<file path="config.mk">
export PLATFORM = ihp-sg13g2
export DESIGN_NAME = mc_controller
export DESIGN_NICKNAME = d
export VERILOG_FILES = /design/src/rtl/mc_controller.sv
export SDC_FILE = /design/constraint.sdc
export NUM_CORES = 1
export LEC_CHECK = 0
export BUFFER_PORTS_ARGS = -buffer_cell sg13g2_buf_1
export CAP_MARGIN = 10
export CORE_UTILIZATION = 30
export DETAILED_ROUTE_END_ITERATION = 16
export GPL_TIMING_DRIVEN = 0
export SLEW_MARGIN = 30
export SYNTH_ARGS = -nofsm -noshare
export SYNTH_HDL_FRONTEND = slang
export SYNTH_SLANG_ARGS = --single-unit
</file>
<file path="constraint.sdc">
create_clock -name clk -period 3.2 [get_ports clk]
set_clock_uncertainty 0.15 [all_clocks]
set_input_delay 0.48 -clock clk [delete_from_list [all_inputs] [get_ports clk]]
set_output_delay 0.48 -clock clk [all_outputs]
set_load 0.005 [all_outputs]
</file>
<file path="src/rtl/mc_controller.sv">
// Multicycle MIPS main control FSM: sequences fetch/decode/execute/memory/writeback
// and drives the ALU command, datapath mux selects and write enables.
module mc_controller #(
  parameter int CNT_W = 32
) (
  input  logic             clk,
  input  logic             reset,
  input  logic [5:0]       op,
  input  logic [5:0]       funct,
  input  logic             zero,
  output logic [2:0]       alucont,
  output logic             alusrca,
  output logic [1:0]       alusrcb,
  output logic [1:0]       pcsrc,
  output logic             pcen,
  output logic             iord,
  output logic             irwrite,
  output logic             memwrite,
  output logic             regwrite,
  output logic             regdst,
  output logic             memtoreg,
  output logic [3:0]       state,
  output logic [CNT_W-1:0] instret
);

  typedef enum logic [3:0] {
    FETCH   = 4'd0,
    DECODE  = 4'd1,
    MEMADR  = 4'd2,
    MEMRD   = 4'd3,
    MEMWB   = 4'd4,
    MEMWR   = 4'd5,
    RTYPEEX = 4'd6,
    RTYPEWB = 4'd7,
    BEQEX   = 4'd8,
    ADDIEX  = 4'd9,
    ADDIWB  = 4'd10,
    JEX     = 4'd11
  } state_t;

  localparam logic [5:0] OP_LW   = 6'b100011;
  localparam logic [5:0] OP_SW   = 6'b101011;
  localparam logic [5:0] OP_RTYP = 6'b000000;
  localparam logic [5:0] OP_BEQ  = 6'b000100;
  localparam logic [5:0] OP_ADDI = 6'b001000;
  localparam logic [5:0] OP_J    = 6'b000010;

  localparam logic [5:0] FN_ADD = 6'b100000;
  localparam logic [5:0] FN_SUB = 6'b100010;
  localparam logic [5:0] FN_AND = 6'b100100;
  localparam logic [5:0] FN_OR  = 6'b100101;
  localparam logic [5:0] FN_SLT = 6'b101010;

  state_t           state_reg;
  state_t           state_next;
  logic [CNT_W-1:0] instret_reg;
  logic             funct_legal;
  logic             retire;

  assign funct_legal = (funct == FN_ADD) || (funct == FN_SUB) || (funct == FN_AND) ||
                       (funct == FN_OR)  || (funct == FN_SLT);

  // Every instruction that reaches its final state leaves it for FETCH unconditionally.
  assign retire = (state_reg == MEMWB)   || (state_reg == MEMWR) || (state_reg == RTYPEWB) ||
                  (state_reg == BEQEX)   || (state_reg == ADDIWB) || (state_reg == JEX);

  always_ff @(posedge clk) begin
    if (reset) begin
      state_reg   <= FETCH;
      instret_reg <= '0;
    end else begin
      state_reg <= state_next;
      if (retire) begin
        instret_reg <= instret_reg + CNT_W'(1);
      end
    end
  end

  always_comb begin
    state_next = FETCH;
    case (state_reg)
      FETCH:   state_next = DECODE;
      DECODE: begin
        case (op)
          OP_LW, OP_SW: state_next = MEMADR;
          OP_RTYP:      state_next = RTYPEEX;
          OP_BEQ:       state_next = BEQEX;
          OP_ADDI:      state_next = ADDIEX;
          OP_J:         state_next = JEX;
          default:      state_next = FETCH;
        endcase
      end
      MEMADR:  state_next = (op == OP_LW) ? MEMRD : MEMWR;
      MEMRD:   state_next = MEMWB;
      RTYPEEX: state_next = funct_legal ? RTYPEWB : FETCH;
      ADDIEX:  state_next = ADDIWB;
      default: state_next = FETCH;
    endcase
  end

  // While reset is held the outputs show FETCH, with every write enable suppressed.
  always_comb begin
    alucont  = 3'b010;
    alusrca  = 1'b0;
    alusrcb  = 2'b00;
    pcsrc    = 2'b00;
    pcen     = 1'b0;
    iord     = 1'b0;
    irwrite  = 1'b0;
    memwrite = 1'b0;
    regwrite = 1'b0;
    regdst   = 1'b0;
    memtoreg = 1'b0;
    case (reset ? FETCH : state_reg)
      FETCH: begin
        alusrcb = 2'b01;
        irwrite = 1'b1;
        pcen    = 1'b1;
      end
      DECODE: alusrcb = 2'b11;
      MEMADR, ADDIEX: begin
        alusrca = 1'b1;
        alusrcb = 2'b10;
      end
      MEMRD: iord = 1'b1;
      MEMWB: begin
        regwrite = 1'b1;
        memtoreg = 1'b1;
      end
      MEMWR: begin
        iord     = 1'b1;
        memwrite = 1'b1;
      end
      RTYPEEX: begin
        alusrca = 1'b1;
        case (funct)
          FN_SUB:  alucont = 3'b011;
          FN_AND:  alucont = 3'b000;
          FN_OR:   alucont = 3'b001;
          FN_SLT:  alucont = 3'b111;
          default: alucont = 3'b010;
        endcase
      end
      RTYPEWB: begin
        regwrite = 1'b1;
        regdst   = 1'b1;
      end
      BEQEX: begin
        alusrca = 1'b1;
        alucont = 3'b011;
        pcsrc   = 2'b01;
        pcen    = zero;
      end
      ADDIWB: regwrite = 1'b1;
      JEX: begin
        pcsrc = 2'b10;
        pcen  = 1'b1;
      end
      default: ;
    endcase
    if (reset) begin
      pcen     = 1'b0;
      irwrite  = 1'b0;
      memwrite = 1'b0;
      regwrite = 1'b0;
    end
  end

  assign state   = state_reg;
  assign instret = instret_reg;

endmodule

</file>
==> results of run 1 <==
## path summary, 6_finish.rpt
check | from | end | slack (ns)
worst min register to register | instret[31] | instret[31] | 0.17
worst max-delay path | state[0] | alucont[2] | 1.14
worst min-delay path | instret[31] | instret[31] | 0.17
worst max register to register | state[0] | instret[31] | 1.16
## power groups by stage
stage	combinational (µW)	sequential, µW	clock (µW)
final	40.4	610	211
after global routing	45.7	609	240
after CTS	40.2	610	220
after detailed placement	40.0	617	0
after global placement	36.5	618	0
after floorplan	23.4	617	0
## worst reg2reg max path, delay by kind of cell (launching register included)
| kind | cells | stage delay [ns] |
|---|---|---|
| buf+inv | 7 | 1.00 |
| simple gates | 2 | 0.28 |
| compound gates | 3 | 0.28 |
| flops | 1 | 0.20 |
## stage by stage
stage / cell area [µm²] / power (µW)
after global routing: 4990 / 895.4
after CTS: 4990 / 869.7
after global placement: 4743 / 654.0
after detailed placement: 4837 / 657.3
final: 4990 / 861.7
after floorplan: 4278 / 640.7
## cell usage after synthesis
library cell / count / share of area (%)
a21oi_1: 21 / 4.7
dfrbpq_1: 36 / 44
or2_1: 5 / 1.1
nor2_1: 31 / 5.6
xor2_1: 1 / 0.36
nor2b_1: 4 / 0.90
a22oi_1: 3 / 0.81
o21ai_1: 13 / 2.9
xnor2_1: 24 / 8.7
inv_1: 12 / 1.6
buf_2: 3 / 0.68
nand3_1: 9 / 2.0
buf_16: 1 / 1.1
and4_1: 1 / 0.36
a21o_1: 2 / 0.63
tiehi: 1 / 0.18
and2_1: 3 / 0.68
nand2_1: 14 / 2.5
buf_4: 2 / 0.72
nand3b_1: 2 / 0.63
buf_1: 9 / 1.6
nor4_1: 23 / 6.2
nand2b_2: 1 / 0.36
or4_1: 2 / 0.72
and3_1: 2 / 0.63
nand4_1: 8 / 2.2
nor2b_2: 1 / 0.32
nor3_1: 11 / 2.5
or3_1: 12 / 3.8
nand2b_1: 5 / 1.1
mux2_1: 1 / 0.45
## logic make-up (layout without fill, tap and decap cells)
logic type	count (synthesis)	after routing	share of synthesized area, %
other	1	36	0.1803
DFF	36	36	43.82
xor gates and xnor gates	25	25	9.017
buffers and inverters	27	117	5.771
muxes	1	1	0.4509
AOI/OAI and AO/OA	39	39	9.105
and+or+nand+nor	134	134	31.65
## layer usage
layer   wire, µm  share of wire, %  track usage [%]
Metal5         0                 0                0
Metal2      4554                53            13.22
Metal4       100               1.2                0
Metal3      3904                46            8.822
## area by class of cell
cell class / instances / area, µm²
buffer: 15 / 166.9
clock buffer: 9 / 130.6
clock inverter: 4 / 21.77
fill: 840 / 8074
inverter: 12 / 65.32
multi-input combinational: 199 / 2021
sequential: 36 / 1764
tie: 36 / 261.3
timing repair buffer: 77 / 558.8
==> summary.md, run 1 <==
| Metric | Value |
|---|---|
| Status | finished, final reports clean |
| Worst-case clock buffer depth | 2 |
| Routed length per instance | 22.06 µm |
| Clock network power share | 24.5% |
| Die height | 150.8 µm |
| Flop pwr share | between 70% and 80% |
| Overflow after GRT | 0 |
| Post-Syn Area per Cell | 15.30 µm² |
| CP max stage delay | about 0.20 ns |
| Antenna viol nets, final | 0 |
| Max-slew violations | 0 |
| Unrepaired setup endpoints after global routing | false |
| Initial DRC Count | 164 |
| Yosys warns | 1 |
| Final layout net count | 401 |
| CTS sink count | 36 |
| # DRC | 0 |
| Fin cells | a little under 400 |
| Critical path's slowest cell | dfrbpq_1 |
| Crit start category | register |
| Starting Density | between 30% and 40% |
| Combinational Power Share | 4.7% |
| CP delay by family, top | simple AND/OR/NAND/NOR gates |
| Crit path time final | between 2 and 2.5 ns |
| Crit-path cells | buf_2 > buf_1 > nor2b_1 > nand3b_1 > nor3_1 > and3_1 > buf_1 |
| Final core utilization | about two fifths |
| Tap Count | 0 |
| WP data arrival | 1.43 ns |
| Final setup vio count | 0 |
| CP max FO | 8 |
| Port Buf Inserts | 64 |
| WP buf/inv | 3 |
| Synth Instances | 263 |
| Net Switching | 131.7 µW |
| Post-CTS setup buffers | 0 |
| Pre-antenna DRT Iters | 5 |
| Placed cells | 375 |
| F_max | 0.4856 GHz |
| Pins over their fanout limit | 0 |
| H-tree Lvls | 3 |
| Worst Hold Margin | between 0.15 and 0.2 ns |
| Tot GR Track Use | 5.393% |
| Setup slack after layout | about 1.1 ns |
| Core area | 0.01306 mm² |
| Vias in the first global route | 2,181 |
| Largest register FFs | 32 |
| Fraction of layout cells with a size suffix above 1 | 4.381% |
| Avg Vias per Cell | around 5.5 |
| Measured slew at the worst slew-check pin | 0.3468 ns |
| Core Rows | 30 |
| Final Wtd Congestion | just under 0.6 |
| Register area share after synthesis | 43.82% |
| PostCTS Resize Cnt | 0 |
| Stages on worst setup path | 7 |
| CTS tree | done |
| Later-pin clock latency in the skew report | about 0.23 ns |
| Worst Reg-to-Reg Cells | 12 |
| Final Hold Viols | 0 |
| Die ar. | 0.02275 mm² |
| Internal power | 729.4 µW |
| Final cycle utilization of the critical path | 64.36% |
| Number of cells on the worst hold path | 2 |
| Most used cell along the critical path | buf_1 |
| Maximum vdd ir drop | about 1.9 mV |
| TritonCTS Buffers | 9 |
| Hold Crit Class | reg -> reg |
| Initial antenna violation count | 0 |
| Top Ports | 66 |
| MaxCap Viol Count | 0 |
| Worst-path clk slew | 0.04 ns |
| Synth Register Bits | 36 |
| First-pass GRT wire length | approximately 14,000 µm |
| Setup_tns | 0 ns |
| N_diodes | 0 |
| DR vias | 2,137 |
| Largest net degree at the start of global routing | 9 |
| Synth cell types | 31 |
| Sw Ratio | 15.29% |
| Commonest non-fill, non-tap cell in the layout | buf_1 |
| Slew margin rel. | 86.17% |
| Synth-to-Final Area Change | 23.99% |
| Hold-fix buffers, CTS | 0 |
| DPL Wire Length | 6903 µm |
| Crit. End Element | output pin |
| Root Buffer | buf_4 |
| Worst EP required | ~2.6 ns |
| Final wirelength | around 8600 µm |
| Leakage Power | 0.5186 µW |
| Critical path class | reg -> out |
| Post-Syn Area | 0.004024 mm² |
| Die Span X | about 150 µm |
| Place WS | 1.168 ns |
| Most frequent cells in the layout | buf_1, dfrbpq_1, tiehi |
| Pwr dens | 172.7 mW/mm² |
(Power assumes the default switching activity.)
==> inputs of run 2 (changes only) <==
--- a/config.mk
+++ b/config.mk
@@ -5,6 +5,7 @@
 export SDC_FILE = /design/constraint.sdc
 export NUM_CORES = 1
 export LEC_CHECK = 0
+export ABC_AREA = 1
 export BUFFER_PORTS_ARGS = -buffer_cell sg13g2_buf_1
 export CAP_MARGIN = 10
 export CORE_UTILIZATION = 30
==> constraint.sdc (replaced) <==
create_clock -name clk -period 1.76 [get_ports clk]
set_clock_uncertainty 0.15 [all_clocks]
set_input_delay 0.264 -clock clk [delete_from_list [all_inputs] [get_ports clk]]
set_output_delay 0.264 -clock clk [all_outputs]
set_load 0.005 [all_outputs]
==> summary.md, run 2 <==
| Metric | Value |
|---|---|
| Fraction of layout cells with a size suffix above 1 | 12.59% |
| Synth cell types | 29 |
| Post-Syn Area | 0.003803 mm² |
| Die height | 147.6 µm |
| Compound-gate portion of the synthesized area | 5.724% |
| Slew margin rel. | 84.06% |
| Final cycle utilization of the critical path | 95.64% |
| Antenna viol nets, final | 0 |
| Core Rows | 29 |
| Core area | 0.01231 mm² |
| CTS sink count | 36 |
| Cell taking the most area after synthesis | dfrbpq_1 |
| Post-Syn Area per Cell | 13.68 µm² |
| Largest net degree at the start of global routing | 9 |
| Vias in the first global route | 2,199 |
| Final Hold Viols | 0 |
| N_diodes | 0 |
| DPL Wire Length | 6629 µm |
| Synth cell count leaders | nor2_1, inv_1, dfrbpq_1 |
| Worst EP required | 1.71 ns |
| WP data arrival | 1.63 ns |
| Overflow after GRT | 0 |
| Metal4 wire length | 225 µm |
| Synth-to-Final Area Change | 31.39% |
| Crit path time final | 1.683 ns |
| Setup slack after layout | 0.07669 ns |
| Die Span X | roughly 150 µm |
| # fillers | between 800 and 900 |
| Setup_tns | 0 ns |
| H-tree Lvls | 3 |
| CTS tree | done |
| R2R Setup Slk | 0.08 ns |
| Leakage Power | 0.4617 µW |
| Die ar. | 0.02178 mm² |
| Yosys warns | 1 |
| Most used DFF post-synth | dfrbpq_1 |
| Initial DRC Count | 165 |
| Pwr dens | about 320 mW/mm² |
| # DRC | 0 |
| XOR/XNOR Fraction of Synth Area | 0.7634% |
| MaxCap Viol Count | 0 |
| Worst-path clk slew | 0.04 ns |
| Crit. End Element | register |
| Crit start category | register |
| First-pass GRT wire length | 13,380 µm |
| Pins over their fanout limit | 0 |
| Largest family of logic cells by synthesized area | simple AND/OR/NAND/NOR gates |
| Final Wtd Congestion | 0.5549 |
| Placed cell area | between 0.004 and 0.005 mm² |
| Synth top area share | 46.37% |
| Most frequent cells in the layout | buf_1, nor2_1, inv_1 |
| Max-slew violations | 0 |
| Measured slew at the worst slew-check pin | approximately 0.4 ns |
| Root Buffer | buf_4 |
| Pre-antenna DRT Iters | 4 |
| Tap Count | 0 |
| TritonCTS Buffers | 9 |
| Metal2 wire length | 4441 µm |
| Worst-case clock buffer depth | 2 |
| DR vias | 2,128 |
| Commonest non-fill, non-tap cell in the layout | buf_1 |
| Simple-Gate Fraction of Synth Area | about two fifths |
| CP max FO | 5 |
| Final setup vio count | 0 |
| Critical path class | reg -> reg |
| Final wirelength | 8354 µm |
| Starting Density | 30.89% |
| Routed length per instance | 19.84 µm |
| Most frequently used cell type in the post-synthesis netlist | nor2_1 |
| Port Buf Inserts | 65 |
| DR WL Metal3 | ~3700 µm |
| Avg Vias per Cell | 5.055 |
| Final core utilization | around two fifths |
| Maximum vdd ir drop | 3.863 mV |
| Final layout net count | 434 |
| Place WS | -0.1768 ns |
| Largest register FFs | 32 |
| Synth Instances | 278 |
| Status | finished, final reports clean |
| Tot GR Track Use | 5.381% |
| Initial antenna violation count | 0 |
| Mux contribution to synthesized area | 0% |
| Largest cells by area after synthesis | dfrbpq_1, nor2_1, nor3_1 |
| Unrepaired setup endpoints after global routing | true |
| F_max | 0.5941 GHz |
| Top Ports | 66 |
| Register area share after synthesis | 46.37% |
| Hold Crit Class | reg -> reg |
| Synth Register Bits | 36 |
| Post-route cell area | 0.004997 mm² |
| Later-pin clock latency in the skew report | 0.22 ns |
-- run 2: final timing paths --
| kind | end | from | cells after the start |
|---|---|---|---|
| setup reg to reg | instret[29] | state[0] | 15 |
| hold reg to reg | instret[31] | instret[31] | 2 |
| hold / removal | instret[31] | instret[31] | 2 |
| setup / recovery | instret[29] | state[0] | 15 |
-- run 2: area by class of cell --
cell class | instances | area (µm²) | area share [%]
clock buffers | 9 | 130.6 | 2.614
inverters | 42 | 244.9 | 4.902
plain buffers | 4 | 29.03 | 0.5810
repair buffers | 95 | 720.3 | 14.42
tie cells | 36 | 261.3 | 5.229
clock inverters | 4 | 21.77 | 0.4357
flip-flops and latches | 36 | 1776 | 35.55
multi-input cells | 195 | 1813 | 36.27
-- run 2: cell families (layout without fill, tap and decap cells) --
family          Yosys count  in the layout
compound gates           22             22
xor+xnor                  2              2
flops                    36             36
other cells               1             36
buf+inv                  46            154
simple gates            171            171
-- run 2: layer usage --
metal / share of wire (%) / track usage, %
Metal3: 44 / 8.851
Metal5: 0 / 0
Metal4: 2.7 / 0
Metal2: 53 / 13.15
-- run 2: critical path, cell delays in order, from the launching register on --
cell and delay [ns]:
dfrbpq_2 0.20, buf_8 0.08, inv_4 0.03, nand2_2 0.04
nand2_2 0.05, nand2_2 0.05, nand3_1 0.07, buf_4 0.10
nor3_2 0.09, nand4_1 0.11, buf_2 0.12, nor3_2 0.14
buf_1 0.11, nand3_1 0.07, nand2_1 0.06, nor2b_2 0.10
-- run 2: power breakdown --
group          internal [µW]  switching, µW
Sequential              1110           1.84
Clock                    194            191
Combinational           29.7           51.1
Total                   1330            244
-- run 2: stage by stage --
step | cells | hold WS (ns) | power, µW
global route | 421 | 0.1691 | 1644
global placement | 378 | 0.1435 | 1187
detailed placement | 383 | 0.1505 | 1191
finish | 421 | 0.1557 | 1577
CTS | 402 | 0.1547 | 1587
floorplan | 313 | 0.1391 | 1163
-- run 2: timing repair --
action,in CTS,in global routing
gates cloned,0,0
hold buffers,0,0
endpoints found under the setup margin,14,16
pin swaps,4,10
resized for setup,5,17
setup buffers,6,19
==> inputs of run 3 (changes only) <==
--- a/config.mk
+++ b/config.mk
@@ -8,9 +8,12 @@
 export ABC_AREA = 1
 export BUFFER_PORTS_ARGS = -buffer_cell sg13g2_buf_1
 export CAP_MARGIN = 10
+export CELL_PAD_IN_SITES_DETAIL_PLACEMENT = 1
+export CELL_PAD_IN_SITES_GLOBAL_PLACEMENT = 1
 export CORE_UTILIZATION = 30
 export DETAILED_ROUTE_END_ITERATION = 16
 export GPL_TIMING_DRIVEN = 0
+export PLACE_DENSITY_LB_ADDON = 0.1
 export SLEW_MARGIN = 30
 export SYNTH_ARGS = -nofsm -noshare
 export SYNTH_HDL_FRONTEND = slang
==> summary.md, run 3 (synthesis gave the netlist of run 2 again) <==
| Metric | Value |
|---|---|
| DPL Wire Length | roughly 7200 µm |
| Net Switching | 254.7 µW |
| Final Hold Viols | 0 |
| Port Buf Inserts | 65 |
| Root Buffer | buf_4 |
| Later-pin clock latency in the skew report | 0.23 ns |
| Final layout net count | 444 |
| Largest net degree at the start of global routing | 9 |
| Worst-path clk slew | 0.04 ns |
| Die height | about 150 µm |
| Vias in the first global route | 2,312 |
| Core Rows | 29 |
| Worst-case clock buffer depth | 2 |
| Flop pwr share | between 70% and 80% |
| # fillers | 973 |
| CTS sink count | 36 |
| Combinational Power Share | 5.2% |
| First-pass GRT wire length | around 14,000 µm |
| Antenna viol nets, final | 0 |
| Final core utilization | between 40% and 50% |
| Tot GR Track Use | just under 6% |
| Internal power | 1333 µW |
| Metal2 wire length | 5135 µm |
| Hold Crit Class | reg -> reg |
| Pins over their fanout limit | 0 |
| Crit-path cells | inv_2 > nor2_2 > nand2_2 > nand2_2 > nand3_1 > buf_1 > nor3_2 > nand4_1 > buf_4 > nor3_2 > nand4_1 > nand2_1 > nor2b_2 |
| Avg Vias per Cell | a little under 5 |
| Core area | 0.01231 mm² |
| Overflow after GRT | 0 |
| Setup_tns | 0 ns |
| Maximum vdd ir drop | 4.174 mV |
| Most frequent cells in the layout | buf_1, nor2_1, inv_1 |
| Final setup vio count | 0 |
| Initial DRC Count | 71 |
| CTS tree | done |
| Crit path time final | about 1.7 ns |
| Max-slew violations | 0 |
| Seq. cell area | approximately 0.0018 mm² |
| Largest register FFs | 32 |
| Starting Density | 30.89% |
| Crit. End Element | register |
| Critical path class | reg -> reg |
| Initial antenna violation count | 0 |
| Die Span X | between 100 and 150 µm |
| Sw Ratio | 16.04% |
| Critical path's slowest cell | dfrbpq_2 |
| Tap Count | 0 |
| Clock network power share | 24.9% |
| Slew margin rel. | 84.52% |
| Status | finished, final reports clean |
| Commonest non-fill, non-tap cell in the layout | buf_1 |
| Die ar. | ~0.022 mm² |
| CP max FO | 4 |
| H-tree Lvls | 3 |
| Metal4 wire length | 104 µm |
| TritonCTS Buffers | 9 |
| Pre-antenna DRT Iters | 4 |
| WP data arrival | 1.70 ns |
| Fraction of layout cells with a size suffix above 1 | 11.83% |
| Final cycle utilization of the critical path | a little over nine tenths |
| N_diodes | 0 |
| Unrepaired setup endpoints after global routing | true |
| Leakage Power | 0.4234 µW |
| Pwr dens | 313.2 mW/mm² |
| Measured slew at the worst slew-check pin | between 0.3 and 0.4 ns |
| # DRC | 0 |
| Crit start category | register |
| CP max stage delay | 0.21 ns |
| Top Ports | 66 |
| Worst EP required | 1.73 ns |
| DR WL Metal3 | 4056 µm |
| DR vias | 2,124 |
| F_max | between 0.5 and 0.6 GHz |
| Routed length per instance | 21.57 µm |
| MaxCap Viol Count | 0 |
| Final wirelength | 9296 µm |
| Area occupied by multi-input gates | 0.001809 mm² |
| Synth-to-Final Area Change | 33.30% |
| Final Wtd Congestion | between 0.5 and 0.6 |
## run 3: area by class of cell
| cell class | count | area share (%) |
|---|---|---|
| Multi-Input combinational cell | 195 | 35.68 |
| Buffer | 4 | 0.5727 |
| Timing Repair Buffer | 105 | 15.64 |
| Sequential cell | 36 | 34.97 |
| Clock inverter | 4 | 0.4295 |
| Tie cell | 36 | 5.154 |
| Inverter | 42 | 4.975 |
| Clock buffer | 9 | 2.577 |
## run 3: repair_timing
| action | CTS | global route |
|---|---|---|
| setup endpoints to repair | 16 | 19 |
| setup buffers | 12 | 23 |
| hold buffers | 0 | 0 |
| pin swaps | 5 | 12 |
| endpoints found under the hold margin | 0 | 0 |
| resized for setup | 8 | 13 |
## run 3: power by group through the flow
stage | registers (µW) | logic [µW] | clock network [µW]
5_1_grt | 1110 | 94.1 | 456
3_3_place_gp | 1130 | 63.6 | 0
4_1_cts | 1110 | 75.2 | 415
6_report | 1110 | 81.8 | 395
3_5_place_dp | 1120 | 70.6 | 0
2_1_floorplan | 1120 | 38.2 | 0
## run 3: worst paths after layout
kind	startpoint	end	slack (ns)	cells after the start
setup / recovery	state[3]	instret[28]	0.03	13
hold / removal	instret[26]	instret[26]	0.15	2
setup reg to reg	state[3]	instret[28]	0.03	13
hold reg to reg	instret[26]	instret[26]	0.15	2
## run 3: stage by stage
stage | instance area [µm²] | setup WS (ns) | hold slack, ns | power (µW) | instances
6_report | 5069 | 0.02680 | 0.1549 | 1588 | 431
2_1_floorplan | 4057 | 0.1834 | 0.1391 | 1163 | 313
4_1_cts | 4846 | 0.003878 | 0.1615 | 1600 | 408
3_3_place_gp | 4529 | -0.1623 | 0.1442 | 1190 | 378
3_5_place_dp | 4565 | -0.2423 | 0.1504 | 1193 | 383
5_1_grt | 5069 | -0.1164 | 0.1627 | 1658 | 431
## run 3: worst max-delay path: cells and delay by family (launching register included)
family	cells	cell delay [ns]
buffers and inverters	3	0.26
DFF	1	0.21
and+or+nand+nor	10	0.99
## run 3: per-layer routing
metal / track usage (%) / part of all wire (%) / vias to the layer above
Metal5: 0 / 0 / -
Metal4: 0 / 1.1 / 0
Metal3: 9.434 / 44 / 17
Metal2: 14.76 / 55 / 898
Metal1: - / - / 1209
